==> src/rtl/pll_lock_sequencer_pkg.sv <==
// Shared types and constants for the PLL lock / domain reset release sequencer.
package pll_seq_pkg;

    typedef enum logic [2:0] {
        RESET_PLL = 3'd0,
        WAIT_LOCK = 3'd1,
        STABLE    = 3'd2,
        RELEASE   = 3'd3,
        RUN       = 3'd4,
        FAIL      = 3'd5
    } state_t;

    localparam int unsigned DOM_SRAM        = 0;
    localparam int unsigned DOM_PIXEL       = 1;
    localparam int unsigned DOM_TMDS        = 2;
    localparam int unsigned NUM_DOM_DEFAULT = 3;

    function automatic int unsigned max_u(input int unsigned a, input int unsigned b);
        return (a > b) ? a : b;
    endfunction

endpackage

==> src/rtl/pll_lock_sequencer_sync_2ff.sv <==
// Single-bit two-flop synchronizer, synchronous active-high reset to 0.
module sync_2ff (
    input  logic clk,
    input  logic rst,
    input  logic d,
    output logic q
);
    logic meta;

    always_ff @(posedge clk) begin
        if (rst) begin
            meta <= 1'b0;
            q    <= 1'b0;
        end else begin
            meta <= d;
            q    <= meta;
        end
    end

endmodule

==> src/rtl/pll_lock_sequencer.sv <==
// PLL reset / lock qualification sequencer with staggered per-domain reset release.
module pll_lock_sequencer
    import pll_seq_pkg::*;
#(
    parameter int unsigned PLL_RST_CYCLES     = 16,
    parameter int unsigned LOCK_TIMEOUT       = 50000,
    parameter int unsigned LOCK_STABLE_CYCLES = 1024,
    parameter int unsigned STAGGER_CYCLES     = 64,
    parameter int unsigned MAX_RETRIES        = 7,
    parameter int unsigned NUM_DOM            = NUM_DOM_DEFAULT
) (
    input  logic               clk_50,
    input  logic               rst,
    input  logic               pll_lock,
    input  logic               restart_req,
    output logic               pll_rst,
    output logic [NUM_DOM-1:0] dom_rst,
    output logic               ready,
    output logic               fail,
    output logic [3:0]         retry_count,
    output logic [7:0]         loss_count,
    output logic [2:0]         state_dbg
);
    localparam int unsigned MAX_T = max_u(max_u(PLL_RST_CYCLES, LOCK_TIMEOUT),
                                          max_u(LOCK_STABLE_CYCLES, STAGGER_CYCLES));
    localparam int unsigned CW = $clog2(MAX_T) + 1;
    localparam int unsigned IW = (NUM_DOM > 1) ? $clog2(NUM_DOM) : 1;

    localparam logic [CW-1:0] RST_LAST     = CW'(PLL_RST_CYCLES - 1);
    localparam logic [CW-1:0] TIMEOUT_LAST = CW'(LOCK_TIMEOUT - 1);
    localparam logic [CW-1:0] STABLE_LAST  = CW'(LOCK_STABLE_CYCLES - 1);
    localparam logic [CW-1:0] STAGGER_LAST = CW'(STAGGER_CYCLES - 1);
    localparam logic [IW-1:0] IDX_LAST     = IW'(NUM_DOM - 1);

    state_t             state, state_n;
    logic [CW-1:0]      cnt, cnt_n;
    logic [IW-1:0]      idx, idx_n;
    logic [NUM_DOM-1:0] dom_rst_n;
    logic [3:0]         retry_n;
    logic [7:0]         loss_n;
    logic               pll_rst_n, ready_n, fail_n;
    logic               lock_s;

    sync_2ff u_lock_sync (
        .clk (clk_50),
        .rst (rst),
        .d   (pll_lock),
        .q   (lock_s)
    );

    always_comb begin
        state_n   = state;
        cnt_n     = cnt;
        idx_n     = idx;
        dom_rst_n = dom_rst;
        retry_n   = retry_count;
        loss_n    = loss_count;

        if (restart_req) begin
            state_n   = RESET_PLL;
            cnt_n     = '0;
            idx_n     = '0;
            retry_n   = '0;
            dom_rst_n = '1;
        end else if ((state == RELEASE || state == RUN) && !lock_s) begin
            state_n   = RESET_PLL;
            cnt_n     = '0;
            idx_n     = '0;
            dom_rst_n = '1;
            if (loss_count != 8'hFF) loss_n = loss_count + 8'd1;
        end else begin
            case (state)
                RESET_PLL: begin
                    dom_rst_n = '1;
                    if (cnt == RST_LAST) begin
                        state_n = WAIT_LOCK;
                        cnt_n   = '0;
                    end else begin
                        cnt_n = cnt + 1'b1;
                    end
                end
                WAIT_LOCK: begin
                    if (lock_s) begin
                        state_n = STABLE;
                        cnt_n   = '0;
                    end else if (cnt == TIMEOUT_LAST) begin
                        cnt_n = '0;
                        if (retry_count == 4'(MAX_RETRIES)) begin
                            state_n = FAIL;
                        end else begin
                            state_n = RESET_PLL;
                            if (retry_count != 4'hF) retry_n = retry_count + 4'd1;
                        end
                    end else begin
                        cnt_n = cnt + 1'b1;
                    end
                end
                STABLE: begin
                    if (!lock_s) begin
                        state_n = WAIT_LOCK;
                        cnt_n   = '0;
                    end else if (cnt == STABLE_LAST) begin
                        state_n = RELEASE;
                        cnt_n   = '0;
                        idx_n   = '0;
                    end else begin
                        cnt_n = cnt + 1'b1;
                    end
                end
                RELEASE: begin
                    if (cnt == STAGGER_LAST) begin
                        cnt_n = '0;
                        for (int unsigned i = 0; i < NUM_DOM; i++) begin
                            if (idx == IW'(i)) dom_rst_n[i] = 1'b0;
                        end
                        if (idx == IDX_LAST) state_n = RUN;
                        else                 idx_n   = idx + 1'b1;
                    end else begin
                        cnt_n = cnt + 1'b1;
                    end
                end
                RUN: begin
                end
                FAIL: begin
                    dom_rst_n = '1;
                end
                default: begin
                    state_n   = RESET_PLL;
                    cnt_n     = '0;
                    idx_n     = '0;
                    dom_rst_n = '1;
                end
            endcase
        end

        // Level outputs follow the next state so they change on the same edge as the state.
        pll_rst_n = (state_n == RESET_PLL) || (state_n == FAIL);
        ready_n   = (state_n == RUN);
        fail_n    = (state_n == FAIL);
        if (state_n == RUN) retry_n = '0;
    end

    always_ff @(posedge clk_50) begin
        if (rst) begin
            state       <= RESET_PLL;
            cnt         <= '0;
            idx         <= '0;
            pll_rst     <= 1'b1;
            dom_rst     <= '1;
            ready       <= 1'b0;
            fail        <= 1'b0;
            retry_count <= '0;
            loss_count  <= '0;
        end else begin
            state       <= state_n;
            cnt         <= cnt_n;
            idx         <= idx_n;
            pll_rst     <= pll_rst_n;
            dom_rst     <= dom_rst_n;
            ready       <= ready_n;
            fail        <= fail_n;
            retry_count <= retry_n;
            loss_count  <= loss_n;
        end
    end

    assign state_dbg = state;

endmodule

==> config.mk <==
export PLATFORM = ihp-sg13g2
export DESIGN_NAME = pll_lock_sequencer
export DESIGN_NICKNAME = d
export VERILOG_FILES = /design/src/rtl/pll_lock_sequencer_pkg.sv /design/src/rtl/pll_lock_sequencer_sync_2ff.sv /design/src/rtl/pll_lock_sequencer.sv
export SDC_FILE = /design/constraint.sdc
export NUM_CORES = 1
export LEC_CHECK = 0
export ABC_AREA = 1
export BUFFER_PORTS_ARGS = -buffer_cell sg13g2_buf_4
export CAP_MARGIN = 20
export CORE_UTILIZATION = 30
export DETAILED_ROUTE_END_ITERATION = 10
export GPL_ROUTABILITY_DRIVEN = 0
export HOLD_SLACK_MARGIN = 0.15
export PLACE_DENSITY = 0.49
export SYNTH_ARGS = -nofsm -noshare
export SYNTH_HDL_FRONTEND = slang
export SYNTH_SLANG_ARGS = --single-unit
==> constraint.sdc <==
create_clock -name clk_50 -period 1.5 [get_ports clk_50]
set_input_delay 0.225 -clock clk_50 [delete_from_list [all_inputs] [get_ports clk_50]]
set_output_delay 0.225 -clock clk_50 [all_outputs]
set_load 0.05 [all_outputs]
==> results of run 1 <==
through the flow:
| stage | cell area (µm²) | util (%) | total power, mW |
|---|---|---|---|
| 2_1_floorplan | 4490 | - | 1.55 |
| 3_3_place_gp | 4860 | 36.5 | 1.56 |
| 3_5_place_dp | 4860 | 36.5 | 1.56 |
| 4_1_cts | 5060 | 37.9 | 2.06 |
| 5_1_grt | 5060 | 38.0 | 2.11 |
| 6_report | 5060 | 38.0 | 2.04 |
final timing paths:
path / to / slack [ps] / cells past startpoint
setup reg to reg: cnt[7] / 180 / 8
hold reg to reg: u_lock_sync.q / 260 / 1
hold / removal: u_lock_sync.q / 260 / 1
setup / recovery: cnt[7] / 170 / 8
power by group through the flow:
stage | registers [mW] | logic (mW) | clock network, mW
after floorplan | 1.52 | 0.0265 | 0
after global placement | 1.52 | 0.0384 | 0
after detailed placement | 1.52 | 0.0385 | 0
after CTS | 1.50 | 0.0418 | 0.521
after global routing | 1.50 | 0.0498 | 0.559
final | 1.50 | 0.0430 | 0.491
cell families (layout without fill, tap and decap cells):
| kind of cell | Yosys count | after routing | share of synthesized area, % |
|---|---|---|---|
| compound gates | 32 | 32 | 7.54 |
| xor+xnor | 5 | 5 | 1.73 |
| buf+inv | 41 | 87 | 5.98 |
| flops | 42 | 42 | 49.1 |
| other cells | 1 | 42 | 0.173 |
| simple gates | 176 | 176 | 35.5 |
layer usage:
layer | wire length (µm) | part of all wire, %
Metal2 | 3770 | 52
Metal3 | 3440 | 47
Metal4 | 81 | 1.1
Metal5 | 0 | 0
what timing repair did:
action                                  CTS  global route
hold buffers                              2             0
endpoints found under the setup margin    0             4
endpoints found under the hold margin     3             0
resized for setup                         0             1
layout by cell type (no fill, tap or decap), drive strengths merged:
master,count
a21o,1
a21oi,22
a221oi,1
and2,1
and3,1
buf,41
dfrbpq,42
dlygate4sd3,2
inv,44
nand2,54
nand2b,5
nand3,16
nand4,3
nor2,56
nor2b,12
nor3,26
nor4,2
o21ai,8
tiehi,42
xnor2,5
cell type report:
| type | instances | share of cell area (%) |
|---|---|---|
| Sequential cell | 42 | 40.6 |
| Clock inverter | 6 | 0.645 |
| Timing Repair Buffer | 34 | 8.82 |
| Inverter | 38 | 4.19 |
| Clock buffer | 9 | 2.58 |
| Multi-Input combinational cell | 213 | 37.1 |
| Tie cell | 42 | 6.02 |
state kept, by name (all words and copies together), names as in the netlist:
signal / flops
u_lock_sync.meta: 1
fail: 1
state_dbg: 3
ready: 1
pll_rst: 1
cnt: 17
u_lock_sync.q: 1
idx: 2
retry_count: 4
dom_rst: 3
loss_count: 8
worst max-delay path: cells and delay by family:
family                 cells  cell delay (ps)
buffers and inverters      4              640
AND/OR/NAND/NOR            3              360
AO/OA/AOI/OAI              1              190
==> flow_summary.ini, run 1 <==
[finish]
antenna_cells = 0
area_growth_pct = 20.8
nets = 384
multi_input_area_mm2 = 0.00188
fin_cells = 384
final_layout_size_suffix_gt1_share_pct = 14.8
fillCellCount = 886
seqCellArea_mm2 = 0.00206

[worst_setup_path]
timing.rr.start = state_dbg[2]
slowest_delay_ps = 360
path_max_fanout = 5
start_kind = input port
worstSetupPathType = input port to flop
crit_chain = dlygate4sd3_1 -> buf_4 -> inv_1 -> nand2_1 -> nor2_2 -> o21ai_1 -> buf_4 -> nor3_1
cp.arrival_ps = 1420
cp_slowest_cell = dlygate4sd3_1
startpoint = rst
required_ps = 1590
crit_path_end_kind = flop
cpMostUsedCell = buf_4

[sta]
clock_skew_ps = 3.59
tns_ps = 0
period_needed_ps = 1330
drv_slew = 0
fin_ws_ps = 171
worstMarginPinSlew_ps = 262
timing.fmax_ghz = 0.752
setup_viol = 0
hold_viol = 0
finalCritPeriodShare_pct = 88.6
drv_fanout = 0
fin_hold_ws_ps = 258
rsz0062_at_grt = no
maxSlewHeadroom_pct = 89.5

[synth]
syn_inst = 297
yosysSeqAreaShare_pct = 49.1
synth_common_cells = 53 x nor2_1, 50 x nand2_1, 42 x dfrbpq_1
syn_area_per_cell_um2 = 14.1
synth_area_mm2 = 0.00419
ys_seq_elements = 42
synth.largest_area_cell = dfrbpq_1
synthTopCellsByArea = dfrbpq_1 49%, nor2_1 9.2%, nand2_1 8.7%
yosysMostFrequentCell = nor2_1
yosysTopAreaCellShare_pct = 49.1
ys_types = 27
ys_warn_count = 1
synth_ff_type = dfrbpq_1

[place]
io_buffers = 24
place_hpwl_mm = 5.82
dp_cells = 367
dp_slack_ps = 121

[route]
drc = 0
routed_wl_mm = 7.30
wl_per_cell_um = 19.0
ant_nets = 0
vias = 1960
drt-initial-drc-count = 80
first_pass_iters = 4
post_drt_via_cell_ratio = 5.10

[global_routing]
antenna_found_initial = 0
grt.total_usage_pct = 4.51
grt_max_degree = 9
busiest_layer = Metal2
use_metal4_pct = 0
metal2_usage_pct = 10.5
use_metal3_pct = 7.83
grt_pass1_wl_mm = 11.9
grt_pass1_vias = 2100
grt.overflow.total = 0

[floorplan]
coreArea_mm2 = 0.0133
die_h_um = 153
well_tap_count = 0
fp-row-count = 30
start_util_pct = 31.4
die-area_mm2 = 0.0235
ioPinCount = 25
die_w_um = 153

[pwr]
p_seq_share_pct = 73.8
p_sw_share_pct = 14.2
powerDensity_mw_per_mm2 = 402
leakage_nw = 529
clkPwrFrac_pct = 24.1
p_int_mw = 1.75
peakVddDrop_uv = 3940
switching_power_mw = 0.290
power_frac_comb_pct = 2.1

[status]
outcome = complete, no violations

[clocking]
clockBufferDepth = 2
insertion_delay_ps = 230
clkSinkCount = 42
cts_tree = built
cts_root_buffer = buf_4
postCtsSetupBuffers = 0
cts_buffers = 9
htree_levels = 3
clk_pin_slew_ps = 50

[min_path]
worstHoldPathType = flop to flop
holdCritStartpoint = u_lock_sync.meta

[job]
drv_cap = 0
Note: power is estimated with default switching activity, not from simulation.
==> run 2: changes to the inputs <==
--- a/config.mk
+++ b/config.mk
@@ -9,10 +9,12 @@
 export BUFFER_PORTS_ARGS = -buffer_cell sg13g2_buf_4
 export CAP_MARGIN = 20
 export CORE_UTILIZATION = 30
+export CTS_BUF_LIST = sg13g2_buf_4 sg13g2_buf_8
 export DETAILED_ROUTE_END_ITERATION = 10
 export GPL_ROUTABILITY_DRIVEN = 0
 export HOLD_SLACK_MARGIN = 0.15
 export PLACE_DENSITY = 0.49
+export REMOVE_ABC_BUFFERS = 1
 export SYNTH_ARGS = -nofsm -noshare
 export SYNTH_HDL_FRONTEND = slang
 export SYNTH_SLANG_ARGS = --single-unit
==> run 2 against run 1 <==
Critical path type is now flop to flop. Total power hardly changed. Highest routed layer unchanged. Sequential power hardly changed. Flip-flop and latch count stayed put.
==> flow_summary.ini, run 2 (synthesized netlist as in run 1, its figures left out) <==
[status]
outcome = complete, no violations

[place]
io_buffers = 24
place_hpwl_mm = 5.90

[worst_setup_path]
reg2reg_slack_ps = 150
required_ps = 1600
path_max_fanout = 6
path_buf_inv = 2
crit_family = simple AND/OR/NAND/NOR gates
crit_path_end_kind = flop
start_kind = flop
cp_slowest_cell = dfrbpq_1
cp.arrival_ps = 1450
crit_chain = inv_1 -> nand3_1 -> nor2_1 -> nor2_1 -> nand2_1 -> o21ai_1 -> buf_8 -> nor3_1
worstSetupPathType = flop to flop
cpMostUsedCell = nor2_1
slowest_delay_ps = 220

[global_routing]
grt_pass1_vias = 2075
antenna_found_initial = 0
grt_max_degree = 9
grt_pass1_wl_mm = 12.1
grt.total_usage_pct = 4.60
grt.overflow.total = 0

[floorplan]
start_util_pct = 31.4
die_w_um = 153
well_tap_count = 0
die-area_mm2 = 0.0235
coreArea_mm2 = 0.0133
die_h_um = 153
fp-row-count = 30
ioPinCount = 25

[pwr]
peakVddDrop_uv = 8300
powerDensity_mw_per_mm2 = 399
finalPower_mw = 2.04
leakage_nw = 524

[job]
drv_cap = 0

[finish]
nets = 386
largest_reg_flops = 17
final_layout_size_suffix_gt1_share_pct = 16.1
mostFrequentLayoutCells = 50 x nor2_1, 49 x nand2_1, 42 x tiehi, 41 x dfrbpq_1, 40 x inv_1
reg_top3 = cnt: 17 flops, loss_count: 8 flops, retry_count: 4 flops
layout_commonest_cell = nor2_1
regMostFlops = cnt
antenna_cells = 0
fillCellCount = 898
area_growth_pct = 21.7

[clocking]
cts_tree = built
htree_levels = 3
clockBufferDepth = 2
clk_pin_slew_ps = 40
cts_root_buffer = buf_4
clkSinkCount = 42
cts_buffers = 9
insertion_delay_ps = 230

[route]
ant_nets = 0
vias = 1985
drt-initial-drc-count = 66
post_drt_via_cell_ratio = 5.14
wl_per_cell_um = 18.8
drc = 0
routed_wl_mm = 7.27
first_pass_iters = 4

[sta]
drv_slew = 0
period_needed_ps = 1350
maxSlewHeadroom_pct = 87.7
hold_viol = 0
drv_fanout = 0
finalCritPeriodShare_pct = 89.9
tns_ps = 0
fin_hold_ws_ps = 260
worstMarginPinSlew_ps = 309
rsz0062_at_grt = no
timing.fmax_ghz = 0.742
setup_viol = 0
clock_skew_ps = 5.21

[min_path]
worstHoldPathType = flop to flop
-- run 2: final timing paths --
path                                        from            end  cells past startpoint
worst max-delay path                state_dbg[1]        cnt[12]                      8
worst min-delay path            u_lock_sync.meta  u_lock_sync.q                      1
worst max register to register      state_dbg[1]        cnt[12]                      8
worst min register to register  u_lock_sync.meta  u_lock_sync.q                      1
-- run 2: power by group --
group	total [mW]	switching, mW	internal (mW)
clock	0.489	0.257	0.232
sequential	1.50	0.00260	1.50
combinational	0.0444	0.0290	0.0154
total	2.04	0.288	1.75
-- run 2: final cells by class --
class | instances | area, µm² | area share (%)
multi-input combinational | 213 | 1890 | 37.0
clock inverter | 6 | 32.7 | 0.640
clock buffer | 9 | 131 | 2.56
sequential | 42 | 2060 | 40.4
inverter | 38 | 214 | 4.20
tie | 42 | 305 | 5.98
timing repair buffer | 36 | 470 | 9.21
-- run 2: timing repair --
item                                   in CTS  in global routing
hold buffers                                2                  0
setup endpoints to repair                   0                 10
resized for setup                           0                  6
endpoints found under the hold margin       5                  0
setup buffers                               0                  1
-- run 2: stage by stage --
step,worst slack (ps),util (%),instances,area (µm²)
after global routing,1.44,38.2,386,5100
final,152,38.2,386,5100
after global placement,144,36.6,368,4880
after floorplan,139,-,335,4450
after CTS,84.6,38.1,385,5070
after detailed placement,159,36.6,368,4880
-- run 2: per-layer routing --
layer	routed length, µm	vias up	global-route usage [%]
Metal1	-	1118	-
Metal2	3840	854	11.2
Metal3	3350	13	7.56
Metal4	83	0	0
Metal5	0	-	0
==> run 3: changes to the inputs <==
--- a/config.mk
+++ b/config.mk
@@ -8,12 +8,12 @@
 export ABC_AREA = 1
 export BUFFER_PORTS_ARGS = -buffer_cell sg13g2_buf_4
 export CAP_MARGIN = 20
-export CORE_UTILIZATION = 30
+export CORE_UTILIZATION = 60
 export CTS_BUF_LIST = sg13g2_buf_4 sg13g2_buf_8
 export DETAILED_ROUTE_END_ITERATION = 10
 export GPL_ROUTABILITY_DRIVEN = 0
 export HOLD_SLACK_MARGIN = 0.15
-export PLACE_DENSITY = 0.49
+export PLACE_DENSITY = 0.85
 export REMOVE_ABC_BUFFERS = 1
 export SYNTH_ARGS = -nofsm -noshare
 export SYNTH_HDL_FRONTEND = slang
==> run 3 against run 2 <==
Via count is 1.5% higher. Critical path depth is 1 higher. Global-route usage is 2.3 points higher. Combinational power is 10% lower. Largest cell class unchanged.
==> flow_summary.ini, run 3 (synthesized netlist as in run 1, its figures left out) <==
[floorplan]
die-area_mm2 = 0.0141
start_util_pct = 63.6
die_h_um = 119
ioPinCount = 25
coreArea_mm2 = 0.00659
die_w_um = 119
well_tap_count = 0
fp-row-count = 21

[finish]
fillCellCount = 291
reg_top3 = cnt: 17 flops, loss_count: 8 flops, retry_count: 4 flops
nets = 384
final_core_util_pct = 76.8
regMostFlops = cnt
mostFrequentLayoutCells = 51 x nor2_1, 50 x nand2_1, 42 x dfrbpq_1, 42 x tiehi, 41 x inv_1
layout_commonest_cell = nor2_1
multi_input_area_mm2 = 0.00188
largest_reg_flops = 17
final_layout_size_suffix_gt1_share_pct = 15.1
seqCellArea_mm2 = 0.00206
area_growth_pct = 20.8
antenna_cells = 0
design_area_mm2 = 0.00506

[global_routing]
grt_pass1_wl_mm = 11.1
grt.overflow.total = 0
antenna_found_initial = 0
grt.total_usage_pct = 6.91
grt_pass1_vias = 2027
grt_max_degree = 9

[worst_setup_path]
cp.arrival_ps = 1470
start_kind = input port
crit_chain = dlygate4sd3_1 -> buf_4 -> inv_1 -> nand2_1 -> nor2_2 -> inv_2 -> a21oi_1 -> inv_1 -> nor3_1
required_ps = 1590
cpMostUsedCell = inv_1
cp_slowest_cell = dlygate4sd3_1
slowest_delay_ps = 360
path_max_fanout = 8
crit_path_end_kind = flop
worstSetupPathType = input port to flop

[sta]
drv_slew = 0
setup_viol = 0
period_needed_ps = 1380
maxSlewHeadroom_pct = 90.2
hold_viol = 0
clock_skew_ps = 3.75
finalCritPeriodShare_pct = 92.1
fin_hold_ws_ps = 260
rsz0062_at_grt = no
drv_fanout = 0
tns_ps = 0
timing.fmax_ghz = 0.724
worstMarginPinSlew_ps = 245

[clocking]
cts_root_buffer = buf_4
cts_tree = built
htree_levels = 3
cts_buffers = 9
clkSinkCount = 42
clk_pin_slew_ps = 40
clockBufferDepth = 2
insertion_delay_ps = 220

[place]
place_hpwl_mm = 5.28
place_area_mm2 = 0.00484
io_buffers = 24

[pwr]
leakage_nw = 120
peakVddDrop_uv = 9020
powerDensity_mw_per_mm2 = 400

[route]
post_drt_via_cell_ratio = 5.24
wl_metal3_mm = 2.79
routed_wl_mm = 6.60
drc = 0
vias = 2014
metal2_length_mm = 3.70
drt-initial-drc-count = 104
first_pass_iters = 4
wl_per_cell_um = 17.2
ant_nets = 0
metal4_length_um = 107

[min_path]
worstHoldPathType = flop to flop

[status]
outcome = complete, no violations

[job]
drv_cap = 0
==> run 3: routing by layer <==
layer	vias up	part of all wire (%)	track usage (%)
Metal5	-	0	0
Metal4	0	1.6	0
Metal3	29	42	10.2
Metal2	875	56	18.5
Metal1	1110	-	-
==> run 3: repair_timing <==
action,CTS,global route
endpoints found under the hold margin,4,0
hold buffers,2,0
setup buffers,0,2
gates resized for setup,0,3
endpoints found under the setup margin,0,7
==> run 3: final cells by class <==
| type | count | share of cell area [%] |
|---|---|---|
| multi-input cells | 213 | 37.2 |
| clock buffers | 9 | 2.58 |
| clock inverters | 6 | 0.645 |
| repair buffers | 34 | 8.68 |
| tie cells | 42 | 6.02 |
| flip-flops and latches | 42 | 40.7 |
| inverters | 38 | 4.20 |
==> run 3: power breakdown <==
group          internal, mW  switching (mW)
logic                0.0120          0.0278
clock network         0.232           0.251
registers              1.50         0.00287
==> run 3: path summary, 6_finish.rpt <==
path,from,to,slack [ps],depth (start not counted)
max,rst,cnt[15],120,9
min,u_lock_sync.meta,u_lock_sync.q,260,1
max reg2reg,state_dbg[1],retry_count[1],190,7
min reg2reg,u_lock_sync.meta,u_lock_sync.q,260,1
==> run 3: per-stage QoR <==
step / setup WS (ps) / power (mW) / instances
after CTS: 22.3 / 2.04 / 382
after global routing: 13.9 / 2.10 / 384
after detailed placement: 167 / 1.56 / 365
final: 118 / 2.03 / 384
after global placement: 175 / 1.56 / 365
after floorplan: 139 / 1.54 / 335
==> run 3: worst max-delay path: cells and delay by family <==
kind,cells,cell delay (ps)
AOI/OAI and AO/OA,1,100
buffers and inverters,5,730
and+or+nand+nor,3,410
